--- src/rtl/mem_arb_pkg.sv ---
// Shared types and width defaults for the two-requester memory arbiter.
package mem_arb_pkg;

    typedef enum logic {
        ARB_IDLE = 1'b0,
        ARB_BUSY = 1'b1
    } arb_state_e;

    typedef enum logic {
        SRC_INSTR = 1'b0,
        SRC_DATA  = 1'b1
    } arb_src_e;

    localparam int ADDR_W_DEF = 16;
    localparam int DATA_W_DEF = 16;
    localparam int CNT_W      = 4;

endpackage

--- src/rtl/arb_wait_counter.sv ---
// Loadable counter: counts down to zero (access timing) or, with SAT_UP set,
// counts up and sticks at all-ones (stall statistics).
module arb_wait_counter #(
    parameter int WIDTH  = 4,
    parameter bit SAT_UP = 1'b0
) (
    input  logic             clk,
    input  logic             srst,
    input  logic             load,
    input  logic [WIDTH-1:0] load_val,
    input  logic             en,
    output logic [WIDTH-1:0] count,
    output logic             done
);

    localparam logic [WIDTH-1:0] ONE = WIDTH'(1);

    logic [WIDTH-1:0] count_q, count_d;

    always_comb begin
        count_d = count_q;
        if (load) begin
            count_d = load_val;
        end else if (en) begin
            if (SAT_UP) begin
                if (count_q != '1) count_d = count_q + ONE;
            end else begin
                if (count_q != '0) count_d = count_q - ONE;
            end
        end
    end

    always_ff @(posedge clk) begin
        if (srst) count_q <= '0;
        else      count_q <= count_d;
    end

    assign count = count_q;
    assign done  = SAT_UP ? (count_q == '1) : (count_q == '0);

endmodule

--- src/rtl/mem_arbiter.sv ---
// Shares one single-ported memory between instruction fetch and data stage.
// Define MEM_ARB_STATS_EN to add saturating per-requester stall counters.
module mem_arbiter
    import mem_arb_pkg::*;
#(
    parameter int MEM_LATENCY     = 2,
    parameter int DATA_STREAK_MAX = 4,
    parameter int ADDR_W          = ADDR_W_DEF,
    parameter int DATA_W          = DATA_W_DEF
) (
    input  logic              clk,
    input  logic              rst,
    input  logic              i_req,
    input  logic [ADDR_W-1:0] i_addr,
    output logic              i_ack,
    output logic [DATA_W-1:0] i_rdata,
    input  logic              d_req,
    input  logic              d_wr,
    input  logic [ADDR_W-1:0] d_addr,
    input  logic [DATA_W-1:0] d_wdata,
    output logic              d_ack,
    output logic [DATA_W-1:0] d_rdata,
    output logic              mem_en,
    output logic              mem_wr,
    output logic [ADDR_W-1:0] mem_addr,
    output logic [DATA_W-1:0] mem_wdata,
    input  logic [DATA_W-1:0] mem_rdata,
    output logic              stall,
    output logic              err
`ifdef MEM_ARB_STATS_EN
    ,
    output logic [15:0]       stat_istall,
    output logic [15:0]       stat_dstall
`endif
);

    localparam int                  STREAK_W   = $clog2(DATA_STREAK_MAX + 2);
    localparam logic [STREAK_W-1:0] STREAK_LIM = STREAK_W'(DATA_STREAK_MAX);
    localparam logic [STREAK_W-1:0] STREAK_ONE = STREAK_W'(1);
    localparam logic [CNT_W-1:0]    WAIT_LOAD  = CNT_W'(MEM_LATENCY - 1);

    arb_state_e          state_q, state_d;
    arb_src_e            src_q, src_d;
    logic [ADDR_W-1:0]   addr_q, addr_d;
    logic                wr_q, wr_d;
    logic [DATA_W-1:0]   wdata_q, wdata_d;
    logic [STREAK_W-1:0] streak_q, streak_d;
    logic                drop_q, drop_d;
    logic                err_q, err_d;
    logic [DATA_W-1:0]   i_rdata_q, i_rdata_d;
    logic [DATA_W-1:0]   d_rdata_q, d_rdata_d;
    logic                d_pend_q, d_pend_d;
    logic                d_wr_prev_q, d_wr_prev_d;
    logic [ADDR_W-1:0]   d_addr_prev_q, d_addr_prev_d;

    logic             busy, grant, grant_data, src_req, fin, ack_ok;
    logic             wait_en, wait_done;
    logic [CNT_W-1:0] wait_cnt;

    assign busy       = (state_q == ARB_BUSY);
    assign grant      = !busy && (i_req || d_req);
    assign grant_data = d_req && !(i_req && (streak_q == STREAK_LIM));
    assign src_req    = (src_q == SRC_DATA) ? d_req : i_req;
    assign fin        = busy && wait_done;
    // An abandoned access still runs to completion but never acknowledges.
    assign ack_ok     = fin && src_req && !drop_q && !rst;
    assign i_ack      = ack_ok && (src_q == SRC_INSTR);
    assign d_ack      = ack_ok && (src_q == SRC_DATA);
    assign wait_en    = busy && (wait_cnt != '0);

    arb_wait_counter #(
        .WIDTH (CNT_W),
        .SAT_UP(1'b0)
    ) u_wait (
        .clk     (clk),
        .srst    (rst),
        .load    (grant),
        .load_val(WAIT_LOAD),
        .en      (wait_en),
        .count   (wait_cnt),
        .done    (wait_done)
    );

    always_comb begin
        state_d  = state_q;
        src_d    = src_q;
        addr_d   = addr_q;
        wr_d     = wr_q;
        wdata_d  = wdata_q;
        streak_d = streak_q;
        drop_d   = drop_q;
        if (!busy) begin
            drop_d = 1'b0;
            if (grant) begin
                state_d = ARB_BUSY;
                if (grant_data) begin
                    src_d    = SRC_DATA;
                    addr_d   = d_addr;
                    wr_d     = d_wr;
                    wdata_d  = d_wdata;
                    streak_d = i_req ? streak_q + STREAK_ONE : '0;
                end else begin
                    src_d    = SRC_INSTR;
                    addr_d   = i_addr;
                    wr_d     = 1'b0;
                    wdata_d  = '0;
                    streak_d = '0;
                end
            end
        end else begin
            if (!src_req) drop_d = 1'b1;
            if (fin)      state_d = ARB_IDLE;
        end
    end

    always_comb begin
        err_d = err_q;
        if (busy && !src_req) err_d = 1'b1;
        if (d_pend_q && d_req && ((d_wr != d_wr_prev_q) || (d_addr != d_addr_prev_q)))
            err_d = 1'b1;
        // Write to the address being fetched: flagged, data still goes first.
        if (i_req && d_req && d_wr && (d_addr == i_addr)) err_d = 1'b1;
    end

    assign d_pend_d      = d_req && !d_ack;
    assign d_wr_prev_d   = d_wr;
    assign d_addr_prev_d = d_addr;

    assign i_rdata   = i_ack ? mem_rdata : i_rdata_q;
    assign d_rdata   = (d_ack && !wr_q) ? mem_rdata : d_rdata_q;
    assign i_rdata_d = i_rdata;
    assign d_rdata_d = d_rdata;

    always_ff @(posedge clk) begin
        if (rst) begin
            state_q       <= ARB_IDLE;
            src_q         <= SRC_INSTR;
            addr_q        <= '0;
            wr_q          <= 1'b0;
            wdata_q       <= '0;
            streak_q      <= '0;
            drop_q        <= 1'b0;
            err_q         <= 1'b0;
            i_rdata_q     <= '0;
            d_rdata_q     <= '0;
            d_pend_q      <= 1'b0;
            d_wr_prev_q   <= 1'b0;
            d_addr_prev_q <= '0;
        end else begin
            state_q       <= state_d;
            src_q         <= src_d;
            addr_q        <= addr_d;
            wr_q          <= wr_d;
            wdata_q       <= wdata_d;
            streak_q      <= streak_d;
            drop_q        <= drop_d;
            err_q         <= err_d;
            i_rdata_q     <= i_rdata_d;
            d_rdata_q     <= d_rdata_d;
            d_pend_q      <= d_pend_d;
            d_wr_prev_q   <= d_wr_prev_d;
            d_addr_prev_q <= d_addr_prev_d;
        end
    end

    assign mem_en    = busy;
    assign mem_wr    = busy && wr_q;
    assign mem_addr  = busy ? addr_q : '0;
    assign mem_wdata = busy ? wdata_q : '0;
    assign stall     = (i_req && !i_ack) || (d_req && !d_ack);
    assign err       = err_q;

`ifdef MEM_ARB_STATS_EN
    logic istall_full, dstall_full;

    arb_wait_counter #(
        .WIDTH (16),
        .SAT_UP(1'b1)
    ) u_istall (
        .clk     (clk),
        .srst    (rst),
        .load    (1'b0),
        .load_val(16'h0000),
        .en      (i_req && !i_ack && !istall_full),
        .count   (stat_istall),
        .done    (istall_full)
    );

    arb_wait_counter #(
        .WIDTH (16),
        .SAT_UP(1'b1)
    ) u_dstall (
        .clk     (clk),
        .srst    (rst),
        .load    (1'b0),
        .load_val(16'h0000),
        .en      (d_req && !d_ack && !dstall_full),
        .count   (stat_dstall),
        .done    (dstall_full)
    );
`endif

endmodule

--- config.mk ---
export PLATFORM = ihp-sg13g2
export DESIGN_NAME = mem_arbiter
export DESIGN_NICKNAME = d
export VERILOG_FILES = /design/src/rtl/mem_arb_pkg.sv /design/src/rtl/arb_wait_counter.sv /design/src/rtl/mem_arbiter.sv
export SDC_FILE = /design/constraint.sdc
export NUM_CORES = 1
export LEC_CHECK = 0
export ABC_AREA = 1
export BUFFER_PORTS_ARGS = -buffer_cell sg13g2_buf_4
export CAP_MARGIN = 25
export CORE_MARGIN = 20
export CORE_UTILIZATION = 55
export DETAILED_ROUTE_END_ITERATION = 6
export PLACE_DENSITY_LB_ADDON = 0.3
export SLEW_MARGIN = 0
export SYNTH_ARGS = -nofsm -noshare
export SYNTH_HDL_FRONTEND = slang
export SYNTH_SLANG_ARGS = --single-unit
--- constraint.sdc ---
create_clock -name clk -period 2.87 [get_ports clk]
set_clock_uncertainty 0.15 [all_clocks]
set_input_delay 0.574 -clock clk [delete_from_list [all_inputs] [get_ports clk]]
set_output_delay 0.574 -clock clk [all_outputs]
set_load 0.02 [all_outputs]
==> flow_metrics.tcl <==
set metrics [dict create \
    status "complete, but fails checks" \
    failed_checks "max-fanout violations" \
    worst_pin_slew_ns 0.2472 \
    grt_pass1_wl_um 30050 \
    drv_cap 0 \
    peakVddDrop_v 0.003231 \
    setup.worst_path.start_class "input port" \
    cts_tree "done" \
    slew_headroom 0.9014 \
    criticalPathCategory "input port to output pin" \
    ys_top_cells_by_area "dfrbpq_1 51%, nand2_1 12%, nor2_1 5.9%" \
    drt_iter0_drc 167 \
    reg2reg_depth 8 \
    drv_fanout 1 \
    finalCriticalPeriod_ns 2.510 \
    ctsResizeCount 0 \
    gp_congestion 0.5585 \
    ys_seq_elements 94 \
    portBuffers 138 \
    critPathMaxFanout 7 \
    power_density_nw_per_um2 243.7 \
    drc 0 \
    post-cts-setup-buffers 0 \
    core.rowCount 33 \
    rr_startpoint "mem_en" \
    ant_nets 0 \
    finalHoldViolCount 0 \
    avgViaCountPerCell 5.248 \
    drive_gt1_frac 0.2153 \
    yosysWarnings 1 \
    antenna_found_initial 0 \
    cts_root_buf "buf_4" \
    setup_viol 0 \
    wire_per_inst_um 22.21 \
    dp.final_hpwl_um 16240 \
    cts.path.max_buffers 2 \
    hold_end "addr_q[11]" \
    synth.avg_cell_area_sq_um 14.89 \
    hold_start "addr_q[11]" \
    area_growth_pct 33.46 \
    timing.final.crit_share 0.8745 \
    finalMaxSlewViolations 0 \
    diodes 0 \
    design_area_sq_um 11940 \
    globalRouteOverflowTotal 0 \
    rsz0062_at_grt "false" \
    vias 4534 \
    die_w_um 167.6 \
    maxUsedRoutingLayer "Metal5" \
    endpoint_kind "output pin" \
    r2r-end "addr_q[12]" \
    first_pass_iters 4 \
    syn_inst 601 \
    drt_wl_total_um 19190 \
    insertion_delay_ns 0.33 \
    synth_cell_types 27 \
    setup_tns_ns 0 \
    core_area_sq_um 15870 \
    nWellTaps 0 \
    dr_wl_metal4_um 576 \
    postPlaceCellArea_sq_um 11540 \
    worstPathArrival_ns 1.79 \
    path_clk_slew_ns 0.03 \
    n_fill_cell 736 \
    htreeDepth 4 \
    hold_class "register to register" \
    cts_num_sinks 94 \
    grt_use_total 0.09320 \
    die_area_sq_um 28070 \
    postCtsHoldBufs 0 \
    synth_top_cell_by_area "dfrbpq_1" \
    numCtsBuffers 17 \
    io_pins 139 \
    finalNetCount 933 \
    design_power_total_uw 2910 \
    grt_max_degree 17 \
    grt_pass1_vias 4533 \
    route.metal3.wl_um 7875 \
    p_leak_uw 0.3234 \
    hold_slack_ns 0.1393 \
    die_y_um 167.6 \
    required_ns 2.15 \
    yosysSeqAreaShare 0.5146 \
    max_freq_ghz 0.3985 \
    synth_area_sq_um 8949 \
    synth_top_area_share 0.5146 \
    start_util 0.5640 \
    min_path_cells 2 \
    metal2_length_um 10730 \
    regToRegSetupSlack_ns 1.32 \
]
## worst max path at each step
stage / start / slack, ns / end / cells after the start
3_5_place_dp: i_req / 0.39 / d_rdata[11] / 12
4_1_cts: i_req / 0.38 / d_rdata[11] / 12
5_1_grt: i_req / 0.29 / d_rdata[11] / 12
2_1_floorplan: i_req / 0.78 / d_rdata[10] / 10
6_report: i_req / 0.36 / d_rdata[11] / 12
3_3_place_gp: i_req / 0.45 / d_rdata[14] / 12
## cell type report
cell class / instances / area (sq um) / share of cell area
clock buffers: 17 / 391.9 / 0.03282
clock inverters: 2 / 10.89 / 0.0009116
inverters: 69 / 399.2 / 0.03342
multi-input cells: 408 / 3545 / 0.2969
flip-flops and latches: 94 / 4605 / 0.3856
tie cells: 94 / 682.2 / 0.05713
repair buffers: 180 / 2308 / 0.1933
## power by group
group,internal [uW],total [uW],switching [uW]
Combinational,135,311,176
Sequential,1840,1860,20.0
Clock,422,737,315
Total,2400,2910,512
## flip-flops by register name, indices dropped and copies added, names as in the netlist
register and flops:
u_wait.count 4, d_wr_prev_q 1, err 1, wr_q 1, drop_q 1, d_rdata_q 16, d_pend_q 1, i_rdata_q 16
wdata_q 16, d_addr_prev_q 16, mem_en 1, src_q 1, streak_q 3, addr_q 16
## per-layer routing
| layer | GRT usage | vias to the layer above |
|---|---|---|
| Metal4 | 0.0009734 | 6 |
| Metal5 | 0 | - |
| Metal2 | 0.2510 | 2009 |
| Metal3 | 0.1352 | 116 |
| Metal1 | - | 2403 |
## cells in the final DEF, fill, tap and decap left out
master / Yosys / final
nand2_1: 151 / 151
buf_4: 3 / 139
dfrbpq_1: 94 / 94
tiehi: 1 / 94
nor2_1: 73 / 73
inv_1: 64 / 66
buf_1: 12 / 42
a21oi_1: 41 / 41
o21ai_1: 30 / 30
a22oi_1: 23 / 23
nand3_1: 21 / 21
xnor2_1: 17 / 17
buf_8: 6 / 16
nor2b_1: 13 / 13
nand2_2: 12 / 12
a21oi_2: 8 / 8
xor2_1: 6 / 6
nor2_2: 5 / 5
nor3_1: 5 / 5
inv_4: 4 / 4
nand2b_2: 1 / 1
inv_2: 1 / 1
nand3b_1: 1 / 1
nand2b_1: 1 / 1
## cell families (layout without fill, tap and decap cells)
| group | Yosys count | in the layout | synth area share |
|---|---|---|---|
| simple gates | 283 | 283 | 0.2460 |
| compound gates | 102 | 102 | 0.1128 |
| buf+inv | 98 | 268 | 0.08841 |
| flops | 94 | 94 | 0.5146 |
| xor+xnor | 23 | 23 | 0.03731 |
| other cells | 1 | 94 | 0.0008111 |
## synthesized netlist by cell type
master         number
inv_4               4
nor2_2              5
xor2_1              6
tiehi               1
buf_8               6
nor3_1              5
buf_2               5
a21oi_2             8
nand2b_1            1
inv_2               1
inv_1              64
dfrbpq_1           94
dlygate4sd2_1       2
buf_16              1
nand3b_1            1
nand2_1           151
nand2b_2            1
a21oi_1            41
nor2b_1            13
xnor2_1            17
nand3_1            21
nor2_1             73
o21ai_1            30
a22oi_1            23
nand2_2            12
buf_4               3
buf_1              12
## metrics by stage
stage / worst slack (ns) / cells / util
6_report: 0.3603 / 864 / 0.7527
5_1_grt: 0.2889 / 864 / 0.7527
4_1_cts: 0.3811 / 864 / 0.7527
3_5_place_dp: 0.3894 / 845 / 0.7273
3_3_place_gp: 0.4530 / 845 / 0.7273
2_1_floorplan: 0.7783 / 694 / -
## worst max-delay path, stage by stage
cell	delay (ns)
buf_4	0.08
inv_4	0.03
o21ai_1	0.13
nand2b_2	0.08
nor2_2	0.06
nand2_2	0.06
nor2_2	0.08
buf_1	0.17
buf_1	0.17
nand3_1	0.16
nand2_1	0.07
buf_4	0.11
Power figures use the tool's default switching activity.
